The PDK used here is ASAP7 with modified .lib files: the timing, capacitance and power values were changed, while the .lef, .gds and wire RC files are unchanged. All results below are for the modified .lib, and differ from what the original PDK gives.

==> src/rtl/morse_pkg.sv <==
// Shared Morse constants, FSM encoding and record field widths for the
// framer and the downstream receiver.
package morse_pkg;

    localparam int MAX_ELEM         = 5;
    localparam int DASH_UNITS       = 2;
    localparam int LETTER_GAP_UNITS = 3;
    localparam int WORD_GAP_UNITS   = 7;

    localparam int CODE_BITS_W = 5;
    localparam int CODE_LEN_W  = 3;

    typedef enum logic [1:0] {
        IDLE  = 2'd0,
        MARK  = 2'd1,
        SPACE = 2'd2
    } state_t;

endpackage

==> src/rtl/morse_debounce.sv <==
// Two-flop synchronizer and debounce filter for the raw key; the level output
// follows the input 2 + DEBOUNCE_CYCLES cycles later, no backpressure.
module morse_debounce #(
    parameter int DEBOUNCE_CYCLES = 4
) (
    input  logic clock,
    input  logic reset,
    input  logic i_raw,
    output logic o_level
);

    localparam int DB_W = $clog2(DEBOUNCE_CYCLES + 1);
    localparam logic [DB_W-1:0] DB_LAST = DB_W'(DEBOUNCE_CYCLES - 1);

    logic            r_meta;
    logic            r_sync;
    logic            r_level;
    logic [DB_W-1:0] r_cnt;

    always_ff @(posedge clock or posedge reset) begin
        if (reset) begin
            r_meta  <= 1'b0;
            r_sync  <= 1'b0;
            r_level <= 1'b0;
            r_cnt   <= '0;
        end else begin
            r_meta <= i_raw;
            r_sync <= r_meta;
            // Any cycle where the input agrees with the level restarts the run.
            if (r_sync != r_level) begin
                if (r_cnt == DB_LAST) begin
                    r_level <= r_sync;
                    r_cnt   <= '0;
                end else begin
                    r_cnt <= r_cnt + 1'b1;
                end
            end else begin
                r_cnt <= '0;
            end
        end
    end

    assign o_level = r_level;

endmodule

==> src/rtl/morse_symbol_framer.sv <==
// Morse key front end: times marks/spaces, packs letters, emits letter and word-end
// records one cycle after the gap threshold; a record arriving at a full, unaccepted slot is dropped and flagged.
module morse_symbol_framer
    import morse_pkg::*;
#(
    parameter int UNIT_CYCLES     = 60,
    parameter int DEBOUNCE_CYCLES = 4,
    parameter int CNT_W           = 16
) (
    input  logic                   clock,
    input  logic                   reset,
    input  logic                   morse,
    input  logic                   code_ready,
    output logic                   code_valid,
    output logic [CODE_BITS_W-1:0] code_bits,
    output logic [CODE_LEN_W-1:0]  code_len,
    output logic                   word_end,
    output logic                   too_long,
    output logic                   overrun
);

    localparam logic [CNT_W-1:0] DASH_TH   = CNT_W'(DASH_UNITS * UNIT_CYCLES);
    localparam logic [CNT_W-1:0] LETTER_TH = CNT_W'(LETTER_GAP_UNITS * UNIT_CYCLES);
    localparam logic [CNT_W-1:0] WORD_TH   = CNT_W'(WORD_GAP_UNITS * UNIT_CYCLES);
    localparam logic [CNT_W-1:0] CNT_MAX   = {CNT_W{1'b1}};
    localparam logic [CODE_LEN_W-1:0] LEN_MAX = CODE_LEN_W'(MAX_ELEM);

    logic                   w_lvl;
    logic                   r_lvl_d;
    state_t                 r_state;
    state_t                 w_next_state;
    logic [CNT_W-1:0]       r_mark_cnt;
    logic [CNT_W-1:0]       r_space_cnt;
    logic [CODE_BITS_W-1:0] r_bits;
    logic [CODE_LEN_W-1:0]  r_len;
    logic                   r_too_long_pend;
    logic                   r_letter_sent;

    logic                   r_code_valid;
    logic [CODE_BITS_W-1:0] r_code_bits;
    logic [CODE_LEN_W-1:0]  r_code_len;
    logic                   r_word_end;
    logic                   r_too_long;
    logic                   r_overrun;

    logic w_rise;
    logic w_fall;
    logic w_mark_end;
    logic w_letter_emit;
    logic w_word_gap;
    logic w_word_emit;
    logic w_slot_free;

    morse_debounce #(
        .DEBOUNCE_CYCLES(DEBOUNCE_CYCLES)
    ) u_debounce (
        .clock  (clock),
        .reset  (reset),
        .i_raw  (morse),
        .o_level(w_lvl)
    );

    assign w_rise        = w_lvl & ~r_lvl_d;
    assign w_fall        = ~w_lvl & r_lvl_d;
    assign w_mark_end    = (r_state == MARK) && w_fall;
    assign w_letter_emit = (r_state == SPACE) && (r_space_cnt == LETTER_TH) && (r_len != '0);
    assign w_word_gap    = (r_state == SPACE) && (r_space_cnt == WORD_TH);
    assign w_word_emit   = w_word_gap && r_letter_sent;
    assign w_slot_free   = ~r_code_valid | code_ready;

    always_ff @(posedge clock or posedge reset) begin
        if (reset) begin
            r_state <= IDLE;
        end else begin
            r_state <= w_next_state;
        end
    end

    always_comb begin
        w_next_state = r_state;
        case (r_state)
            IDLE:    if (w_rise) w_next_state = MARK;
            MARK:    if (w_fall) w_next_state = SPACE;
            SPACE: begin
                if (w_rise) begin
                    w_next_state = MARK;
                end else if (w_word_gap) begin
                    w_next_state = IDLE;
                end
            end
            default: w_next_state = IDLE;
        endcase
    end

    always_ff @(posedge clock or posedge reset) begin
        if (reset) begin
            r_lvl_d         <= 1'b0;
            r_mark_cnt      <= '0;
            r_space_cnt     <= '0;
            r_bits          <= '0;
            r_len           <= '0;
            r_too_long_pend <= 1'b0;
            r_letter_sent   <= 1'b0;
        end else begin
            r_lvl_d <= w_lvl;

            if (w_rise && (r_state != MARK)) begin
                r_mark_cnt <= {{(CNT_W-1){1'b0}}, 1'b1};
            end else if ((r_state == MARK) && (r_mark_cnt != CNT_MAX)) begin
                r_mark_cnt <= r_mark_cnt + 1'b1;
            end

            if (w_mark_end) begin
                r_space_cnt <= {{(CNT_W-1){1'b0}}, 1'b1};
            end else if ((r_state == SPACE) && (r_space_cnt != CNT_MAX)) begin
                r_space_cnt <= r_space_cnt + 1'b1;
            end

            if (w_letter_emit) begin
                r_bits          <= '0;
                r_len           <= '0;
                r_too_long_pend <= 1'b0;
            end else if (w_mark_end) begin
                if (r_len < LEN_MAX) begin
                    r_bits[r_len] <= (r_mark_cnt >= DASH_TH);
                    r_len         <= r_len + 1'b1;
                end else begin
                    r_too_long_pend <= 1'b1;
                end
            end

            // Word-end only follows a letter emitted within the same space.
            if (w_next_state == MARK) begin
                r_letter_sent <= 1'b0;
            end else if (w_letter_emit) begin
                r_letter_sent <= 1'b1;
            end
        end
    end

    always_ff @(posedge clock or posedge reset) begin
        if (reset) begin
            r_code_valid <= 1'b0;
            r_code_bits  <= '0;
            r_code_len   <= '0;
            r_word_end   <= 1'b0;
            r_too_long   <= 1'b0;
            r_overrun    <= 1'b0;
        end else begin
            if ((w_letter_emit || w_word_emit) && w_slot_free) begin
                r_code_valid <= 1'b1;
                r_code_bits  <= w_letter_emit ? r_bits : '0;
                r_code_len   <= w_letter_emit ? r_len : '0;
                r_word_end   <= w_word_emit;
                r_too_long   <= w_letter_emit && r_too_long_pend;
            end else if (code_ready) begin
                r_code_valid <= 1'b0;
            end

            if ((w_letter_emit || w_word_emit) && !w_slot_free) begin
                r_overrun <= 1'b1;
            end
        end
    end

    assign code_valid = r_code_valid;
    assign code_bits  = r_code_bits;
    assign code_len   = r_code_len;
    assign word_end   = r_word_end;
    assign too_long   = r_too_long;
    assign overrun    = r_overrun;

endmodule

==> config.mk <==
export PLATFORM = asap7
export DESIGN_NAME = morse_symbol_framer
export DESIGN_NICKNAME = d
export VERILOG_FILES = /design/src/rtl/morse_pkg.sv /design/src/rtl/morse_debounce.sv /design/src/rtl/morse_symbol_framer.sv
export SDC_FILE = /design/constraint.sdc
export NUM_CORES = 1
export LEC_CHECK = 0
export BUFFER_PORTS_ARGS = -buffer_cell BUFx2_ASAP7_75t_R
export CAP_MARGIN = 25
export CORE_MARGIN = 1
export CORE_UTILIZATION = 55
export CORNER = WC
export CTS_BUF_LIST = BUFx8_ASAP7_75t_R
export DETAILED_ROUTE_END_ITERATION = 7
export GPL_TIMING_DRIVEN = 0
export PLACE_DENSITY = 0.77
export SYNTH_ARGS = -nofsm -noshare
export SYNTH_HDL_FRONTEND = slang
export SYNTH_SLANG_ARGS = --single-unit
export WC_NLDM_LIB_FILES = /design/modified/asap7sc7p5t_AO_RVT_SS_nldm_211120.lib /design/modified/asap7sc7p5t_INVBUF_RVT_SS_nldm_220122.lib /design/modified/asap7sc7p5t_OA_RVT_SS_nldm_211120.lib /design/modified/asap7sc7p5t_SIMPLE_RVT_SS_nldm_211120.lib /design/modified/asap7sc7p5t_SEQ_RVT_SS_nldm_220123.lib
==> constraint.sdc <==
# times in ps, capacitances in fF
create_clock -name clock -period 780 [get_ports clock]
set_input_delay 39 -clock clock [delete_from_list [all_inputs] [get_ports clock]]
set_output_delay 39 -clock clock [all_outputs]
set_load 2 [all_outputs]
==> asap7_excerpts/config.mk <==
# From asap7/config.mk (excerpt)
# The design's config.mk overrides what is set with ?=.
export DONT_USE_CELLS          = *x1p*_ASAP7* *xp*_ASAP7*
export DONT_USE_CELLS          += SDF* ICG*
export MIN_ROUTING_LAYER       ?= M2
export MIN_CLK_ROUTING_LAYER   ?= M4
export MAX_ROUTING_LAYER       ?= M7
==> asap7_excerpts/tech.lef <==
# From asap7/lef/asap7_tech_1x_201209.lef (excerpt)
LAYER M2
  TYPE ROUTING ;
  DIRECTION HORIZONTAL ;
  WIDTH 0.018 ;
  PITCH 0.045 0.036 ;
END M2
LAYER M3
  TYPE ROUTING ;
  DIRECTION VERTICAL ;
  PITCH 0.036 ;
  WIDTH 0.018 ;
END M3
LAYER M4
  TYPE ROUTING ;
  DIRECTION HORIZONTAL ;
  PITCH 0.048 ;
  WIDTH 0.024 ;
END M4
LAYER M5
  TYPE ROUTING ;
  DIRECTION VERTICAL ;
  PITCH 0.048 ;
  WIDTH 0.024 ;
END M5
LAYER M6
  TYPE ROUTING ;
  DIRECTION HORIZONTAL ;
  PITCH 0.064 ;
  WIDTH 0.032 ;
END M6
LAYER M7
  TYPE ROUTING ;
  DIRECTION VERTICAL ;
  PITCH 0.064 ;
  WIDTH 0.032 ;
  TYPE ROUTING ;
  DIRECTION VERTICAL ;
END M7
# From asap7/lef/asap7sc7p5t_28_R_1x_220121a.lef (excerpt)
SITE asap7sc7p5t
  CLASS CORE ;
  SIZE 0.054 BY 0.270 ;
END asap7sc7p5t
==> asap7_excerpts/setRC.tcl <==
# From asap7/setRC.tcl (excerpt)
# kohm/um and fF/um, for estimates until the routed wires are extracted.
set_layer_rc -layer M2 -resistance 4.62311E-02 -capacitance 1.84542E-01
set_layer_rc -layer M3 -resistance 3.63251E-02 -capacitance 1.53955E-01
set_layer_rc -layer M4 -resistance 2.03083E-02 -capacitance 1.89434E-01
set_layer_rc -layer M5 -resistance 1.93005E-02 -capacitance 1.71593E-01
set_layer_rc -layer M6 -resistance 1.18619E-02 -capacitance 1.76146E-01
set_layer_rc -layer M7 -resistance 1.25311E-02 -capacitance 1.47030E-01
set_wire_rc -signal -resistance 3.23151E-02 -capacitance 1.73323E-01
set_wire_rc -clock -resistance 5.13971E-02 -capacitance 1.44549E-01
==> asap7_excerpts/modified/cells.lib <==
/* Modified .lib (not the original ASAP7 values) */
/* Excerpt of the modified library that the flow read. Cells: for some kinds of gate, the type with
   the most total area after synthesis of run 1. Some cells of the worst setup path after synthesis
   of run 1 are included. Some of that path's arcs have their delay table, with only the index
   points near the path's slews and loads. Of an arc's conditions, only those that set its delay on
   the path are kept. The other tables are samples, cut to their first index points. All files have
   the units and conditions of the first. Other cells, attributes and tables are omitted. */
/* /design/modified/asap7sc7p5t_AO_RVT_SS_nldm_211120.lib (modified) */
library (asap7sc7p5t_AO_RVT_SS_nldm_211120) {
  delay_model : table_lookup;
  capacitive_load_unit (1,ff);
  leakage_power_unit : "1pW";
  time_unit : "1ps";
  voltage_unit : "1V";
  nom_voltage : 0.63;
  lu_table_template (delay_template_7x7_x1) {
    variable_1 : input_net_transition;
    variable_2 : total_output_net_capacitance;
  }
  cell (AO21x1_ASAP7_75t_R) {
    area : 0.08748;
    leakage_power () {
      value : 829.696;
    }
    pin (Y) {
      direction : output;
      function : "(A1 * A2) + (B)";
      timing () {
        related_pin : "A1";
        timing_sense : positive_unate;
        timing_type : combinational;
        cell_rise (delay_template_7x7_x1) {
          index_1 ("5, 10, 20");
          index_2 ("0.72, 1.44");
          values ( \
            "34.5879, 41.9479", \
            "36.3578, 43.7223", \
            "39.7812, 47.0975" \
          );
        }
      }
    }
    pin (A1) {
      direction : input;
      capacitance : 0.473346;
    }
    pin (A2) {
      direction : input;
      capacitance : 0.485992;
    }
    pin (B) {
      direction : input;
      capacitance : 0.48681;
    }
  }
}
/* /design/modified/asap7sc7p5t_INVBUF_RVT_SS_nldm_220122.lib (modified) */
library (asap7sc7p5t_INVBUF_RVT_SS_nldm_211120) {
  lu_table_template (delay_template_7x7_x1) {
    variable_1 : input_net_transition;
    variable_2 : total_output_net_capacitance;
  }
  power_lut_template (power_template_7x7_x1) {
    variable_1 : input_transition_time;
    variable_2 : total_output_net_capacitance;
  }
  cell (BUFx2_ASAP7_75t_R) {
    area : 0.0729;
    leakage_power () {
      value : 1433.28;
    }
    pin (Y) {
      direction : output;
      function : "A";
      timing () {
        related_pin : "A";
        timing_sense : positive_unate;
        timing_type : combinational;
        cell_rise (delay_template_7x7_x1) {
          index_1 ("5, 10, 20");
          index_2 ("1.44, 2.88, 5.76");
          values ( \
            "46.6176, 56.7362, 75.1879", \
            "50.241, 60.4049, 78.6668", \
            "57.1033, 67.1755, 85.6442" \
          );
        }
      }
    }
    pin (A) {
      direction : input;
      capacitance : 0.511565;
    }
  }
  cell (INVx1_ASAP7_75t_R) {
    area : 0.04374;
    leakage_power () {
      value : 424.295;
    }
    pin (Y) {
      direction : output;
      function : "!A";
      timing () {
        related_pin : "A";
        timing_sense : negative_unate;
        timing_type : combinational;
        cell_rise (delay_template_7x7_x1) {
          index_1 ("5, 10");
          index_2 ("0.72, 1.44");
          values ( \
            "18.1829, 26.7606", \
            "21.4211, 30.0579" \
          );
        }
      }
      internal_power () {
        related_pin : "A";
        rise_power (power_template_7x7_x1) {
          index_1 ("5, 10");
          index_2 ("0.72, 1.44, 2.88");
          values ( \
            "0.0747852, 0.0759396, 0.0767603", \
            "0.0726473, 0.0742929, 0.0752603" \
          );
        }
      }
    }
    pin (A) {
      direction : input;
      capacitance : 0.601917;
    }
  }
}
/* /design/modified/asap7sc7p5t_OA_RVT_SS_nldm_211120.lib (modified) */
library (asap7sc7p5t_OA_RVT_SS_nldm_211120) {
  lu_table_template (delay_template_7x7_x1) {
    variable_1 : input_net_transition;
    variable_2 : total_output_net_capacitance;
  }
  cell (OAI21x1_ASAP7_75t_R) {
    area : 0.11664;
    leakage_power () {
      value : 1298.26;
    }
    pin (Y) {
      direction : output;
      function : "(!A1 * !A2) + (!B)";
      timing () {
        related_pin : "A1";
        timing_sense : negative_unate;
        timing_type : combinational;
        cell_rise (delay_template_7x7_x1) {
          index_1 ("5, 10");
          index_2 ("0.72, 1.44, 2.88");
          values ( \
            "18.739, 24.5375, 35.9564", \
            "20.4884, 26.2594, 37.7604" \
          );
        }
      }
    }
    pin (A1) {
      direction : input;
      capacitance : 0.81231;
    }
    pin (A2) {
      direction : input;
      capacitance : 0.69075;
    }
    pin (B) {
      direction : input;
      capacitance : 0.922372;
    }
  }
}
/* /design/modified/asap7sc7p5t_SIMPLE_RVT_SS_nldm_211120.lib (modified) */
library (asap7sc7p5t_SIMPLE_RVT_SS_nldm_211120) {
  lu_table_template (delay_template_7x7_x1) {
    variable_1 : input_net_transition;
    variable_2 : total_output_net_capacitance;
  }
  power_lut_template (power_template_7x7_x1) {
    variable_1 : input_transition_time;
    variable_2 : total_output_net_capacitance;
  }
  cell (AND2x2_ASAP7_75t_R) {
    area : 0.08748;
    pin (Y) {
      direction : output;
      function : "(A * B)";
      timing () {
        related_pin : "B";
        timing_sense : positive_unate;
        timing_type : combinational;
        cell_rise (delay_template_7x7_x1) {
          index_1 ("20, 40, 80");
          index_2 ("1.44, 2.88");
          values ( \
            "37.1345, 43.5377", \
            "44.2446, 50.6216", \
            "54.6565, 61.2218" \
          );
        }
      }
    }
    pin (A) {
      direction : input;
      capacitance : 0.389322;
    }
    pin (B) {
      direction : input;
      capacitance : 0.426638;
    }
  }
  cell (AND3x1_ASAP7_75t_R) {
    area : 0.08748;
    leakage_power () {
      value : 934.836;
    }
    pin (Y) {
      direction : output;
      function : "(A * B * C)";
      internal_power () {
        related_pin : "C";
        rise_power (power_template_7x7_x1) {
          index_1 ("5, 10, 20");
          index_2 ("0.72, 1.44");
          values ( \
            "0.100156, 0.103878", \
            "0.0977658, 0.101405", \
            "0.0944363, 0.0978451" \
          );
        }
      }
    }
    pin (A) {
      direction : input;
      capacitance : 0.477341;
    }
    pin (B) {
      direction : input;
      capacitance : 0.444686;
    }
    pin (C) {
      direction : input;
      capacitance : 0.443998;
    }
  }
  cell (NAND2x1_ASAP7_75t_R) {
    area : 0.08748;
    leakage_power () {
      value : 601.741;
    }
    pin (Y) {
      direction : output;
      function : "(!A) + (!B)";
      timing () {
        related_pin : "A";
        timing_sense : negative_unate;
        timing_type : combinational;
        cell_rise (delay_template_7x7_x1) {
          index_1 ("5, 10, 20");
          index_2 ("0.72, 1.44, 2.88");
          values ( \
            "23.0972, 30.421, 44.76", \
            "25.6342, 33.0209, 47.4194", \
            "31.093, 38.4348, 52.8338" \
          );
        }
      }
    }
    pin (A) {
      direction : input;
      capacitance : 0.702923;
    }
    pin (B) {
      direction : input;
      capacitance : 0.702577;
    }
  }
  cell (NOR2x1_ASAP7_75t_R) {
    area : 0.08748;
    leakage_power () {
      value : 649.214;
    }
    pin (Y) {
      direction : output;
      function : "(!A * !B)";
      timing () {
        related_pin : "A";
        timing_sense : negative_unate;
        timing_type : combinational;
        cell_rise (delay_template_7x7_x1) {
          index_1 ("5, 10");
          index_2 ("0.72, 1.44");
          values ( \
            "16.0364, 21.384", \
            "17.9133, 23.3006" \
          );
        }
      }
    }
    pin (A) {
      direction : input;
      capacitance : 0.949607;
    }
    pin (B) {
      direction : input;
      capacitance : 0.965211;
    }
  }
  cell (OR3x1_ASAP7_75t_R) {
    area : 0.08748;
    leakage_power () {
      value : 841.218;
    }
    pin (Y) {
      direction : output;
      function : "(A) + (B) + (C)";
      timing () {
        related_pin : "A";
        timing_sense : positive_unate;
        timing_type : combinational;
        cell_fall (delay_template_7x7_x1) {
          index_1 ("80, 160");
          index_2 ("0.72, 1.44, 2.88");
          values ( \
            "105.319, 116.095, 132.801", \
            "129.013, 139.738, 156.916" \
          );
        }
      }
    }
    pin (A) {
      direction : input;
      capacitance : 0.422868;
    }
    pin (B) {
      direction : input;
      capacitance : 0.393395;
    }
    pin (C) {
      direction : input;
      capacitance : 0.393796;
    }
  }
  cell (OR4x1_ASAP7_75t_R) {
    area : 0.10206;
    pin (Y) {
      direction : output;
      function : "(A) + (B) + (C) + (D)";
      timing () {
        related_pin : "A";
        timing_sense : positive_unate;
        timing_type : combinational;
        cell_fall (delay_template_7x7_x1) {
          index_1 ("80, 160");
          index_2 ("2.88, 5.76, 11.52");
          values ( \
            "151.965, 182.31, 235.952", \
            "178.348, 209.743, 264.866" \
          );
        }
      }
    }
    pin (A) {
      direction : input;
      capacitance : 0.426571;
    }
    pin (B) {
      direction : input;
      capacitance : 0.392608;
    }
    pin (C) {
      direction : input;
      capacitance : 0.389507;
    }
    pin (D) {
      direction : input;
      capacitance : 0.404208;
    }
  }
  cell (TIEHIx1_ASAP7_75t_R) {
    area : 0.04374;
    leakage_power () {
      value : 0.677112;
    }
    pin (H) {
      direction : output;
      function : "1";
    }
  }
  cell (XNOR2x2_ASAP7_75t_R) {
    area : 0.16038;
    leakage_power () {
      value : 1574.38;
    }
    pin (Y) {
      direction : output;
      function : "(A * B) + (!A * !B)";
    }
    pin (A) {
      direction : input;
      capacitance : 0.893169;
    }
    pin (B) {
      direction : input;
      capacitance : 0.850203;
    }
  }
  cell (XOR2x2_ASAP7_75t_R) {
    area : 0.16038;
    pin (Y) {
      direction : output;
      function : "(A * !B) + (!A * B)";
      timing () {
        related_pin : "B";
        timing_sense : negative_unate;
        timing_type : combinational;
        when : "A";
        cell_rise (delay_template_7x7_x1) {
          index_1 ("40, 80, 160");
          index_2 ("1.44, 2.88");
          values ( \
            "97.6913, 107.417", \
            "113.836, 123.537", \
            "136.67, 146.481" \
          );
        }
      }
    }
    pin (A) {
      direction : input;
      capacitance : 0.838782;
    }
    pin (B) {
      direction : input;
      capacitance : 0.892144;
    }
  }
}
/* /design/modified/asap7sc7p5t_SEQ_RVT_SS_nldm_220123.lib (modified) */
library (asap7sc7p5t_SEQ_RVT_SS_nldm_220123) {
  lu_table_template (delay_template_7x7) {
    variable_1 : input_net_transition;
    variable_2 : total_output_net_capacitance;
  }
  power_lut_template (passive_power_template_7x1) {
    variable_1 : input_transition_time;
  }
  cell (DFFASRHQNx1_ASAP7_75t_R) {
    area : 0.37908;
    leakage_power () {
      value : 3363.69;
    }
    pin (QN) {
      direction : output;
      function : "IQN";
      timing () {
        related_pin : "CLK";
        timing_sense : non_unate;
        timing_type : rising_edge;
        cell_fall (delay_template_7x7) {
          index_1 ("5, 10");
          index_2 ("2.88, 5.76, 11.52");
          values ( \
            "149.607, 179.199, 226.238", \
            "152.28, 181.852, 228.943" \
          );
        }
      }
    }
    pin (CLK) {
      direction : input;
      capacitance : 0.321147;
      internal_power () {
        when : "(!D * !RESETN * !SETN * !QN)";
        rise_power (passive_power_template_7x1) {
          index_1 ("5, 10, 20");
          values ( \
            "0.154956, 0.153808, 0.15199" \
          );
        }
      }
    }
    pin (D) {
      direction : input;
      capacitance : 0.39058;
    }
    pin (RESETN) {
      direction : input;
      capacitance : 0.520979;
    }
    pin (SETN) {
      direction : input;
      capacitance : 0.759543;
    }
    ff (IQN,IQNN) {
      clear : "!SETN";
      clocked_on : "CLK";
      next_state : "!D";
      preset : "!RESETN";
    }
  }
}
(results with the modified .lib)
Word-level counts from Yosys, hierarchy flattened
Index checks and enable logic that the tools add are counted.
{ "classes": {"muxes": 29, "n_lt_le_gt_ge": 4, "reduce_logical": 25, "n_addsub": 4, "bitwise_logic": 6, "n_eq_ne": 11} }
{ "op_table": {"columns": ["operator", "count"], "rows": [
  ["$mux W16", 4],
  ["$add A16 B1 Y16 const B", 2],
  ["$ne A16 B16 Y1 const B", 2],
  ["$mux W5", 4],
  ["$mux W3", 6],
  ["$eq A16 B8 Y1 const B", 1],
  ["$eq A16 B9 Y1 const B", 1],
  ["$ge A16 B7 Y1 const B", 1],
  ["$logic_and A1 B1 Y1", 12],
  ["$reduce_bool A2 Y1", 6],
  ["$mux W1", 8],
  ["$mux W2", 4],
  ["$add A3 B1 Y3 const B", 2],
  ["$pmux W2 S3", 1],
  ["$reduce_and A2 Y1", 3],
  ["$bwmux W5", 1],
  ["$eq A2 B1 Y1 const B", 2],
  ["$lt A3 B4 Y1 const B", 1],
  ["$demux W1 S3", 1],
  ["$eq A3 B2 Y1 const B", 1],
  ["$ge A3 B1 Y1 const B", 1],
  ["$lt A3 B3 Y1 const B", 1],
  ["$not A1 Y1", 3],
  ["$reduce_bool A3 Y1", 1],
  ["9 further kinds", 10]
]} }
{ "word_totals": {"ff_bits": 63} }

Depth between registers and ports, before layout
Gate-level depths: netlist of run 1.
{ "logic_depth": {"ltp_word": 8, "ltp_mapped": 7, "depth_no_buf": 5} }

Modules after synthesis
A second synthesis of run 1 with hierarchy kept.
{ "unflattened": {"cells_unflattened": 353, "hier_area_um2": 50.374} }
{ "modules_own_cells": {"columns": ["mod", "instances", "seq_area_each_um2", "area_each_um2", "cells_each"], "rows": [
  ["morse_symbol_framer", 1, 21.608, 46.743, 332],
  ["morse_debounce", 1, 2.274, 3.630, 21]
]} }

Worst setup path after synthesis of run 1
No wires, ideal clock.
{ "synth_timing": {"kind": "register to register", "start": "register r_space_cnt[0]", "end": "register r_space_cnt[12]", "synth_period_minus_slack_ps": 813.8, "stages_incl_launch_ff": 6, "slack_ps": -33.8, "t_required_ps": 730.4, "n_path_buf": 0, "arrival_time_ps": 764.2, "cell_sequence": "DFFASRHQNx1 > OR4x1 > OR3x1 > OR5x1 > XOR2x2 > AND2x2"} }
{ "synth_via": {"elab_chain_cells": 3, "word_cells_on_any_way": 6, "classes_between": "1 x add/sub; 1 x eq/ne; 2 x mux; 2 x reduce/logical"} }
{ "synth_lines": {"columns": ["element", "line_no", "source"], "rows": [
  ["start, declared", "morse_symbol_framer.sv:33", "logic [CNT_W-1:0] r_space_cnt;"],
  ["start signal, assigned", "morse_symbol_framer.sv:114", "r_space_cnt <= {{(CNT_W-1){1'b0}}, 1'b1};"],
  ["start signal, assigned", "morse_symbol_framer.sv:116", "r_space_cnt <= r_space_cnt + 1'b1;"],
  ["$add A16 B1 Y16 / $ne A16 B16 Y1 (equally long branches)", "morse_symbol_framer.sv:116, morse_symbol_framer.sv:115", null],
  ["$mux W16 / $logic_and A1 B1 Y1 (equally long branches)", "morse_symbol_framer.sv:115", "end else if ((r_state == SPACE) && (r_space_cnt != CNT_MAX)) begin"],
  ["$mux W16 / $reduce_bool A2 Y1 (equally long branches)", null, null]
]} }
Several ways; a longest one is shown, not always the timed one. The select of a mux whose other input is x is not followed.
A chain may end at the register's enable or synchronous reset.

Worst setup path in the final report of run 1
{ "layout_timing": {"start": "register r_space_cnt[3]", "end": "register r_space_cnt[12]"} }
Same word-level chain as after synthesis.

Use of the excerpt's cells after synthesis of run 1
{ "synth_cells_by_type": {"columns": ["cell_type", "count", "total_area_um2"], "rows": [
  ["DFFASRHQNx1", 63, 23.882],
  ["AND3x1", 27, 2.362],
  ["INVx1", 40, 1.750],
  ["XNOR2x2", 10, 1.604],
  ["AND2x2", 18, 1.575],
  ["OR3x1", 18, 1.575],
  ["NAND2x1", 16, 1.400],
  ["NOR2x1", 16, 1.400],
  ["AO21x1", 15, 1.312],
  ["BUFx2", 18, 1.312],
  ["OR4x1", 12, 1.225],
  ["OAI21x1", 8, 0.933],
  ["XOR2x2", 4, 0.642],
  ["TIEHIx1", 1, 0.044],
  ["types not in the excerpt (21)", 71, 8.646],
  ["all cells", 337, 49.659]
]} }

Cell delays on the worst setup path before layout of run 1
No wires, ideal clock.
{ "synth_path_start": {"kind": "register to register", "launch_clock_arrival_ps": 0.0} }
{ "synth_path_arcs": {"columns": ["cell_type", "arc", "edge_in_out", "input_transition_ps", "fanout", "output_load_fF", "arc_delay_ps"], "rows": [
  ["DFFASRHQNx1", "CLK->QN", "rise->fall", 0.0, 7, 3.87, 157.1],
  ["OR4x1", "A->Y", "fall->fall", 99.9, 4, 3.22, 162.2],
  ["OR3x1", "A->Y", "fall->fall", 88.6, 6, 2.59, 132.0],
  ["OR5x1", "D->Y", "fall->fall", 70.3, 4, 2.40, 171.5],
  ["XOR2x2", "B->Y", "fall->rise", 81.5, 1, 0.43, 107.4],
  ["AND2x2", "B->Y", "rise->rise", 24.3, 1, 0.39, 34.0]
]} }
{ "synth_path_end": {"arrival_time_ps": 764.2, "t_required_ps": 730.4, "slack_ps": -33.8} }

(results with the modified .lib)
==> flow_summary_export.csv, run 1 <==
group,metric,value,unit
power_and_ir_drop,clockPowerShare,0.323,
critical_path,r2r_setup_slack,9,ps
logic_synthesis,synthSimpleGateAreaFrac,0.2845,
sta,setup_viol,0,
floorplanning,start_util,0.5724,
clocking,cts-htree-levels,3,
sta,max_slew_margin,0.5001,
critical_path,crit_buf_inv,0,
floorplanning,pin_count,16,
placed_design,place.gp.congestion,0.5580,
global_route,grt_pass1_vias,3177,
logic_synthesis,synth_area,49.66,sq um
placed_design,port-buffer-count,15,
drt,drt_pre_antenna_iters,4,
floorplanning,die_y,11.50,microns
clocking,clkTransAtPathRegs,39,ps
logic_synthesis,syn_inst,337,
drt,detail_route.wirelength,829,microns
flow_run,max-cap-violations,0,
power_and_ir_drop,cellInternalPower,0.1199,mW
sta,skew,8.060,ps
critical_path,path_class,"reg2reg",
clocking,cts_num_sinks,63,
logic_synthesis,synth_top_cell_by_area,"DFFASRHQNx1",
clocking,post_cts_resized,0,
critical_path,end_kind,"flip-flop",
sta,holdWs,32.89,ps
drt,detail-route-antenna-nets,0,
clocking,clock-root-buffer,"BUFx8",
global_route,grt_pass1_wl,1401,microns
critical_path,arrival,889,ps
cells_and_area,antennaDiodeCount,0,
logic_synthesis,ys_ff_latch,63,
cells_and_area,areaGrowthSynthToFinish,21.67,%
cells_and_area,finalNonFillerCells,531,
sta,grt_setup_unrepaired,"true",
critical_path,r2r-start,"r_space_cnt[3]$_DFFE_PP0P_",
logic_synthesis,synth_commonest_cells,"DFFASRHQNx1, INVx1, AND3x1",
power_and_ir_drop,cellLeakagePower,438.7,nW
placed_design,hpwl,589.2,microns
logic_synthesis,synth_comb_area_leader,"simple AND/OR/NAND/NOR gates",
critical_path,start_kind,"flip-flop",
critical_path,critical_path_peak_fanout,5,
drt,vias,3472,
global_route,grt_max_degree,26,
sta,fin_crit_sh,0.9882,
floorplanning,fp.coreArea,86.75,sq um
placed_design,dp.cells,484,
logic_synthesis,synth_cell_type_count,35,
critical_path,reg2reg_depth,5,
logic_synthesis,synthAdderAreaFrac,0,
power_and_ir_drop,power_frac_comb,0.363,
power_and_ir_drop,switching_share,0.3538,
sta,final-hold-violation-count,0,
critical_path,slowest_delay,172,ps
clocking,cts_buffers,9,
drt,wire_per_inst,1.561,microns
cells_and_area,fin_area,60.42,sq um
sta,period_needed,770.8,ps
logic_synthesis,synth.area.top_cells,"DFFASRHQNx1, AND3x1, INVx1",
clocking,cts_tree,"built",
logic_synthesis,ys.flop_type,"DFFASRHQNx1",
critical_path,cp.required,898,ps
floorplanning,dieArea,132.3,sq um
power_and_ir_drop,power_switching,0.06586,mW
cells_and_area,fin_nets,462,
clocking,clockBufferDepth,2,
cells_and_area,drive_gt1_frac,0.2981,
logic_synthesis,synth-async-reset-ratio,1.000,
floorplanning,rows,34,
clocking,insertion_delay,156,ps
placed_design,postPlaceCellArea,55.99,sq um
critical_path,crit_chain,"OR4x1 > OR3x1 > OR5x1 > XOR2x2 > AND2x2",
logic_synthesis,post_synth.cell_area_avg,0.1474,sq um
sta,drv_slew,0,
critical_path,cp_top_family,"simple AND/OR/NAND/NOR gates",
drt,vias_per_cell,6.539,
critical_path,r2r-end,"r_space_cnt[12]$_DFFE_PP0P_",
power_and_ir_drop,p_seq_frac,0.313,
logic_synthesis,synth_compound_area_frac,0.1157,
power_and_ir_drop,peakVddDrop,0.001285,V
logic_synthesis,synth_most_common_cell,"DFFASRHQNx1",
logic_synthesis,synth_seq_area_share,0.4809,
drt,drc_errors,0,
sta,worstMarginPinSlew,160.0,ps
drt,drt_iter0_drc,96,
logic_synthesis,synth_xor_xnor_area_share,0.04874,
logic_synthesis,yosysWarnings,1,
power_and_ir_drop,p_per_area,3081,nW/um^2
global_route,track_usage,0.07883,
status,status,"finished clean",
floorplanning,dieWidth,11.50,microns
worst_hold_path,hp-class,"in2async",
sta,max_freq,1297,MHz
logic_synthesis,yosys.area.top_type_share,0.4809,
critical_path,cp_slowest_cell,"OR5x1",
global_route,grt.overflow.total,0,
## final cells by class
cell class	instances	area, sq um
plain buffers	21	1.633
clock buffers	10	1.750
clock inverters	6	0.4082
fillers	439	26.33
inverters	41	1.852
multi-input cells	211	22.29
flip-flops and latches	63	23.88
well taps	68	1.983
tie cells	63	2.756
repair buffers	48	3.864
## tightest hold or removal path: cells and delay by family
| kind | cells | cell delay, ps |
|---|---|---|
| buf+inv | 4 | 224 |
## layer usage
layer  part of all wire  wire (microns)  vias up  GRT usage
M3                 0.54             444      160     0.1650
M2                 0.38             312     1948     0.1777
M6                    0               0        0          0
M5                0.021              17        0    0.02226
M4                0.066              55       25    0.02062
M1                    -               -     1339          -
M7                    0               0        -          0
## stage by stage
| step | setup WS (ps) | TNS (ps) | power (mW) | util |
|---|---|---|---|---|
| 3_3_place_gp | -48.86 | -105.9 | 0.1203 | 0.6392 |
| 6_report | 9.226 | 0 | 0.1862 | 0.6965 |
| 4_1_cts | 4.097 | 0 | 0.1851 | 0.6879 |
| 2_1_floorplan | -14.94 | -19.41 | 0.1139 | - |
| 3_5_place_dp | -56.57 | -141.7 | 0.1221 | 0.6454 |
| 5_1_grt | -6.553 | -6.553 | 0.1937 | 0.6965 |
## timing repair
| item | in CTS | in global routing |
|---|---|---|
| pin swaps | 6 | 6 |
| hold buffers | 7 | 0 |
| setup buffers | 14 | 10 |
| setup endpoints to repair | 6 | 2 |
| endpoints found under the hold margin | 17 | 0 |
## cells by family (layout without fill, tap and decap cells)
group                     after synthesis  in the layout
buffers and inverters                  62            126
and+or+nand+nor                       146            146
other                                   1             63
DFF                                    63             63
xor gates and xnor gates               15             15
AOI/OAI and AO/OA                      50             50
## power by group through the flow
stage	clock (mW)	combinational [mW]	sequential, mW
3_5_place_dp	0	0.0583	0.0638
3_3_place_gp	0	0.0568	0.0636
2_1_floorplan	0	0.0519	0.0620
4_1_cts	0.0607	0.0654	0.0589
6_report	0.0602	0.0676	0.0583
5_1_grt	0.0635	0.0712	0.0590
## sequential cells by signal, summed over array words and instances (netlist names)
signal	flops
r_mark_cnt	16
r_space_cnt	16
code_bits	5
r_bits	5
code_len	3
r_len	3
u_debounce.r_cnt	3
r_state	2
code_valid	1
overrun	1
r_letter_sent	1
r_lvl_d	1
r_too_long_pend	1
too_long	1
u_debounce.o_level	1
u_debounce.r_meta	1
u_debounce.r_sync	1
word_end	1
## layout by cell type (no fill, tap or decap), types with 4 or more instances in the layout
cell         count
BUFx2           63
DFFASRHQNx1     63
TIEHIx1         63
INVx1           39
AND3x1          27
AND2x2          18
OR3x1           18
NAND2x1         16
NOR2x1          16
AO21x1          15
AND4x1          13
OR4x1           12
XNOR2x2         10
BUFx8           10
OAI21x1          8
OA211x2          7
OAI22x1          6
AOI21x1          6
NOR3x1           5
OR2x2            4
OR5x1            4
AND5x1           4
XOR2x2           4
INVx3            4
## worst max-delay path by stage
stage                                       end  slack, ps                       start  cells after the start
detailed placement  r_space_cnt[12]$_DFFE_PP0P_        -57  r_space_cnt[0]$_DFFE_PP0P_                      5
global route        r_space_cnt[12]$_DFFE_PP0P_         -7  r_space_cnt[3]$_DFFE_PP0P_                      5
CTS                 r_space_cnt[12]$_DFFE_PP0P_          4  r_space_cnt[4]$_DFFE_PP0P_                      5
finish              r_space_cnt[12]$_DFFE_PP0P_          9  r_space_cnt[3]$_DFFE_PP0P_                      5
global placement    r_space_cnt[12]$_DFFE_PP0P_        -49  r_space_cnt[0]$_DFFE_PP0P_                      5
floorplan           r_space_cnt[12]$_DFFE_PP0P_        -15  r_space_cnt[0]$_DFFE_PP0P_                      5
Note: power is estimated with default switching activity, not from simulation.
==> run 2: changes to the inputs <==
--- a/config.mk
+++ b/config.mk
@@ -5,15 +5,15 @@
 export SDC_FILE = /design/constraint.sdc
 export NUM_CORES = 1
 export LEC_CHECK = 0
-export BUFFER_PORTS_ARGS = -buffer_cell BUFx2_ASAP7_75t_R
 export CAP_MARGIN = 25
 export CORE_MARGIN = 1
 export CORE_UTILIZATION = 55
 export CORNER = WC
 export CTS_BUF_LIST = BUFx8_ASAP7_75t_R
 export DETAILED_ROUTE_END_ITERATION = 7
+export DONT_BUFFER_PORTS = 1
 export GPL_TIMING_DRIVEN = 0
-export PLACE_DENSITY = 0.77
+export PLACE_DENSITY = 0.73
 export SYNTH_ARGS = -nofsm -noshare
 export SYNTH_HDL_FRONTEND = slang
 export SYNTH_SLANG_ARGS = --single-unit
==> constraint.sdc (replaced) <==
# times in ps, capacitances in fF
create_clock -name clock -period 950 [get_ports clock]
set_input_delay 47.5 -clock clock [delete_from_list [all_inputs] [get_ports clock]]
set_output_delay 47.5 -clock clock [all_outputs]
set_load 2 [all_outputs]
(results with the modified .lib)
==> flow_summary_export.csv, run 2 (synthesis results as in run 1) <==
group,metric,value,unit
status,status,"finished clean",
power_and_ir_drop,p_total,0.1491,mW
drt,detail_route.wirelength,790,microns
clocking,clkTransAtPathRegs,37,ps
sta,drv_slew,0,
sta,holdWs,10.80,ps
critical_path,r2r_setup_slack,83,ps
drt,drc_errors,0,
cells_and_area,fill_cells,475,
cells_and_area,multi_input_area,22.29,sq um
critical_path,cp.required,1066,ps
sta,skew,8.266,ps
placed_design,place.gp.congestion,0.5545,
global_route,grt_util_m3,0.1522,
drt,wire_per_inst,1.602,microns
sta,max_slew_margin,0.4240,
sta,fin_crit_sh,0.9124,
sta,grt_setup_unrepaired,"false",
floorplanning,dieArea,132.3,sq um
drt,drt_pre_antenna_iters,4,
clocking,cts_tree,"built",
clocking,cts_num_sinks,63,
power_and_ir_drop,cellLeakagePower,394.6,nW
floorplanning,rows,34,
drt,drt_iter0_drc,108,
cells_and_area,drive_gt1_frac,0.2259,
cells_and_area,layout_common_cells,"DFFASRHQNx1, TIEHIx1, INVx1",
global_route,grtUsagem4,0.01763,
sta,worstMarginPinSlew,184.3,ps
placed_design,preCtsSetupSlack,94.89,ps
clocking,clock-root-buffer,"BUFx8",
cells_and_area,fin_nets,424,
critical_path,arrival,983,ps
global_route,grt.overflow.total,0,
floorplanning,fp.coreArea,86.75,sq um
power_and_ir_drop,peakVddDrop,0.001006,V
worst_hold_path,hp-class,"in2reg",
cells_and_area,fin_area,57.61,sq um
critical_path,critical_path_peak_fanout,7,
placed_design,port-buffer-count,0,
drt,vias_per_cell,6.805,
cells_and_area,reg_top3,"r_mark_cnt: 16 flops, r_space_cnt: 16 flops",
global_route,grt-busiest-layer,"M2",
critical_path,r2r-end,"r_space_cnt[12]$_DFFE_PP0P_",
sta,setup_viol,0,
global_route,track_usage,0.07601,
placed_design,dp.cells,469,
clocking,cts-htree-levels,3,
critical_path,start_kind,"flip-flop",
cells_and_area,final_util,0.6640,
placed_design,postPlaceCellArea,54.86,sq um
global_route,grt_use_m2,0.1818,
floorplanning,start_util,0.5724,
critical_path,r2r-start,"r_space_cnt[0]$_DFFE_PP0P_",
cells_and_area,areaGrowthSynthToFinish,16.00,%
cells_and_area,antennaDiodeCount,0,
worst_hold_path,holdPathEnd,"code_valid$_DFFE_PP0P_",
clocking,insertion_delay,154,ps
flow_run,max-cap-violations,0,
sta,period_needed,866.8,ps
global_route,grt_pass1_wl,1362,microns
global_route,grt_max_degree,24,
drt,detail-route-antenna-nets,0,
critical_path,reg2reg_depth,5,
global_route,grt_pass1_vias,3019,
clocking,clockBufferDepth,2,
clocking,cts_buffers,9,
clocking,post_cts_resized,0,
worst_hold_path,min_from,"code_ready",
placed_design,hpwl,570.4,microns
worst_hold_path,holdPathStages,4,
floorplanning,dieWidth,11.50,microns
sta,final-hold-violation-count,0,
drt,vias,3355,
floorplanning,pin_count,16,
critical_path,end_kind,"flip-flop",
sta,layout_setup_ws,83.20,ps
cells_and_area,finalNonFillerCells,493,
cells_and_area,seq_area,23.88,sq um
sta,max_freq,1154,MHz
critical_path,path_class,"reg2reg",
power_and_ir_drop,p_per_area,2588,nW/um^2
sta,setup_tns,0,ps
floorplanning,die_y,11.50,microns
run 2: cell count changes in the layout (fill, tap and decap cells not counted):
cell,previous run,this run
BUFx12,1,2
BUFx12f,1,0
BUFx2,63,26
BUFx3,3,2
BUFx8,10,11
INVx1,39,43
INVx2,3,2
INVx3,4,0
run 2: repair_timing:
action | CTS | global route
endpoints found under the hold margin | 42 | 0
hold buffers | 8 | 0
setup buffers | 0 | 0
run 2: worst max-delay path by stage:
stage                                        to                        from  slack [ps]
finish              r_space_cnt[12]$_DFFE_PP0P_  r_space_cnt[0]$_DFFE_PP0P_          83
floorplan           r_space_cnt[12]$_DFFE_PP0P_  r_space_cnt[0]$_DFFE_PP0P_         136
detailed placement  r_space_cnt[12]$_DFFE_PP0P_  r_space_cnt[0]$_DFFE_PP0P_          95
global route        r_space_cnt[12]$_DFFE_PP0P_  r_space_cnt[0]$_DFFE_PP0P_          67
global placement    r_space_cnt[12]$_DFFE_PP0P_  r_space_cnt[0]$_DFFE_PP0P_          98
CTS                 r_space_cnt[12]$_DFFE_PP0P_  r_space_cnt[0]$_DFFE_PP0P_          90
run 2: final cells by class:
type | instances | area share
Buffer | 21 | 0.02835
Clock buffer | 11 | 0.03341
Clock inverter | 5 | 0.004050
Inverter | 41 | 0.03214
Multi-Input combinational cell | 211 | 0.3870
Sequential cell | 63 | 0.4146
Tap cell | 68 | 0.03442
Tie cell | 63 | 0.04784
Timing Repair Buffer | 10 | 0.01822
run 2: where the power goes:
group | switching (mW) | internal, mW
logic | 0.0220 | 0.0259
registers | 0.0102 | 0.0412
clock network | 0.0186 | 0.0308
run 2: worst max-delay path, cell delays in order, from the launching register on:
cell         delay (ps)
DFFASRHQNx1         185
OR4x1               172
OR3x1               141
OR5x1               183
XOR2x2              112
AND2x2               35
run 2: routing by layer:
layer  wire [microns]  share of wire
M4                 62          0.078
M5                 14          0.018
M2                304           0.38
M6                  0              0
M7                  0              0
M3                408           0.52
==> run 3: changes to the inputs <==
==> constraint.sdc (replaced) <==
# times in ps, capacitances in fF
create_clock -name clock -period 970 [get_ports clock]
set_input_delay 194 -clock clock [delete_from_list [all_inputs] [get_ports clock]]
set_output_delay 194 -clock clock [all_outputs]
set_load 2 [all_outputs]
(results with the modified .lib)
==> flow_summary_export.csv, run 3 (synthesis results as in run 1) <==
group,metric,value,unit
floorplanning,dieArea,132.3,sq um
placed_design,port-buffer-count,0,
cells_and_area,reg_top3,"r_mark_cnt: 16 flops, r_space_cnt: 16 flops",
placed_design,postPlaceCellArea,54.86,sq um
cells_and_area,fin_nets,417,
global_route,grt_use_m2,0.1809,
drt,m4_wirelength,68,microns
global_route,grt_max_degree,24,
critical_path,path_class,"reg2reg",
drt,drc_errors,0,
cells_and_area,fin_area,57.10,sq um
sta,final-hold-violation-count,0,
clocking,clock-root-buffer,"BUFx8",
sta,setup_tns,0,ps
drt,detail-route-antenna-nets,0,
sta,setup_viol,0,
power_and_ir_drop,peakVddDrop,0.001023,V
clocking,cts_tree,"built",
critical_path,end_kind,"flip-flop",
sta,fin_crit_sh,0.8922,
cells_and_area,multi_input_area,22.29,sq um
sta,max_freq,1156,MHz
power_and_ir_drop,power_frac_comb,0.322,
sta,grt_setup_unrepaired,"false",
power_and_ir_drop,p_per_area,2546,nW/um^2
cells_and_area,final_util,0.6582,
clocking,cts-htree-levels,3,
global_route,grt.overflow.total,0,
power_and_ir_drop,clockPowerShare,0.332,
clocking,post-cts-setup-buffer-count,0,
drt,wl_m3,407,microns
power_and_ir_drop,cellLeakagePower,388.6,nW
cells_and_area,layout_common_cells,"DFFASRHQNx1, TIEHIx1, INVx1",
drt,wire_per_inst,1.611,microns
power_and_ir_drop,cellInternalPower,0.09564,mW
global_route,grt_pass1_vias,2980,
clocking,cts_hold_buf,1,
drt,route.layer.m2.wl,295,microns
critical_path,cp.required,1086,ps
global_route,grt_pass1_wl,1349,microns
cells_and_area,drive_gt1_frac,0.2129,
sta,holdWs,6.273,ps
global_route,grtUsagem4,0.01793,
clocking,cts_buffers,9,
drt,drt_iter0_drc,125,
floorplanning,start_util,0.5724,
power_and_ir_drop,p_seq_frac,0.347,
global_route,track_usage,0.07533,
worst_hold_path,hp-class,"in2async",
floorplanning,fp.coreArea,86.75,sq um
critical_path,critical_path_peak_fanout,7,
global_route,grt-busiest-layer,"M2",
cells_and_area,seq_area,23.88,sq um
sta,skew,7.857,ps
drt,vias_per_cell,6.809,
clocking,post_cts_resized,0,
power_and_ir_drop,power_switching,0.04934,mW
cells_and_area,areaGrowthSynthToFinish,14.97,%
sta,period_needed,865.4,ps
drt,vias,3309,
power_and_ir_drop,switching_share,0.3394,
power_and_ir_drop,p_total,0.1454,mW
clocking,cts_num_sinks,63,
critical_path,start_kind,"flip-flop",
critical_path,arrival,982,ps
floorplanning,rows,34,
clocking,clkTransAtPathRegs,36,ps
flow_run,max-cap-violations,0,
placed_design,hpwl,570.4,microns
global_route,grt_util_m3,0.1502,
cells_and_area,antennaDiodeCount,0,
floorplanning,dieWidth,11.50,microns
sta,max_slew_margin,0.4879,
status,status,"finished clean",
cells_and_area,fill_cells,474,
sta,drv_slew,0,
placed_design,place.gp.congestion,0.5545,
sta,worstMarginPinSlew,163.9,ps
floorplanning,die_y,11.50,microns
clocking,clockBufferDepth,2,
drt,detail_route.wirelength,783,microns
drt,drt_pre_antenna_iters,4,
clocking,insertion_delay,154,ps
floorplanning,pin_count,16,
==> run 3: cell count changes in the layout (fill, tap and decap cells not counted) <==
cell and delta:
BUFx2 -7
==> run 3: worst paths after layout <==
path | startpoint | to | slack, ps | depth (start not counted)
max in group asynchronous | reset | r_mark_cnt[10]$_DFFE_PP0P_ | 674 | 3
min in group clock | morse | u_debounce.r_meta$_DFF_PP0_ | 48 | 1
worst min-delay path | reset | r_mark_cnt[13]$_DFFE_PP0P_ | 6 | 1
worst max register to register | r_space_cnt[0]$_DFFE_PP0P_ | r_space_cnt[12]$_DFFE_PP0P_ | 105 | 5
worst min register to register | u_debounce.r_meta$_DFF_PP0_ | u_debounce.r_sync$_DFF_PP0_ | 111 | 1
worst max-delay path | r_space_cnt[0]$_DFFE_PP0P_ | r_space_cnt[12]$_DFFE_PP0P_ | 105 | 5
==> run 3: routing by layer <==
| layer | up-vias | part of all wire |
|---|---|---|
| M1 | 1249 | - |
| M5 | 0 | 0.015 |
| M7 | - | 0 |
| M4 | 22 | 0.087 |
| M6 | 0 | 0 |
| M3 | 175 | 0.52 |
| M2 | 1863 | 0.38 |
==> run 3: layout make-up <==
type	count	share of cell area
well taps	68	0.03473
tie cells	63	0.04826
flip-flops and latches	63	0.4183
inverters	41	0.03243
repair buffers	3	0.009448
multi-input cells	211	0.3904
plain buffers	21	0.02860
clock buffers	11	0.03371
clock inverters	5	0.004086
==> run 3: worst max-delay path, stage by stage, from the launching register on <==
cell and delay [ps]:
DFFASRHQNx1 184, OR4x1 172, OR3x1 141, OR5x1 183, XOR2x2 112, AND2x2 35
==> run 3: through the flow <==
stage | setup slack (ps) | cells
after floorplan | 156.2 | 399
after global placement | 117.5 | 467
after detailed placement | 114.9 | 469
after CTS | 110.5 | 486
after global routing | 87.49 | 486
final | 104.6 | 486
==> run 3: power groups by stage <==
stage / clock network (mW) / registers, mW / logic, mW
after floorplan: 0 / 0.0498 / 0.0418
after CTS: 0.0488 / 0.0503 / 0.0469
after detailed placement: 0 / 0.0513 / 0.0467
after global placement: 0 / 0.0512 / 0.0457
after global routing: 0.0508 / 0.0512 / 0.0498
final: 0.0482 / 0.0504 / 0.0468
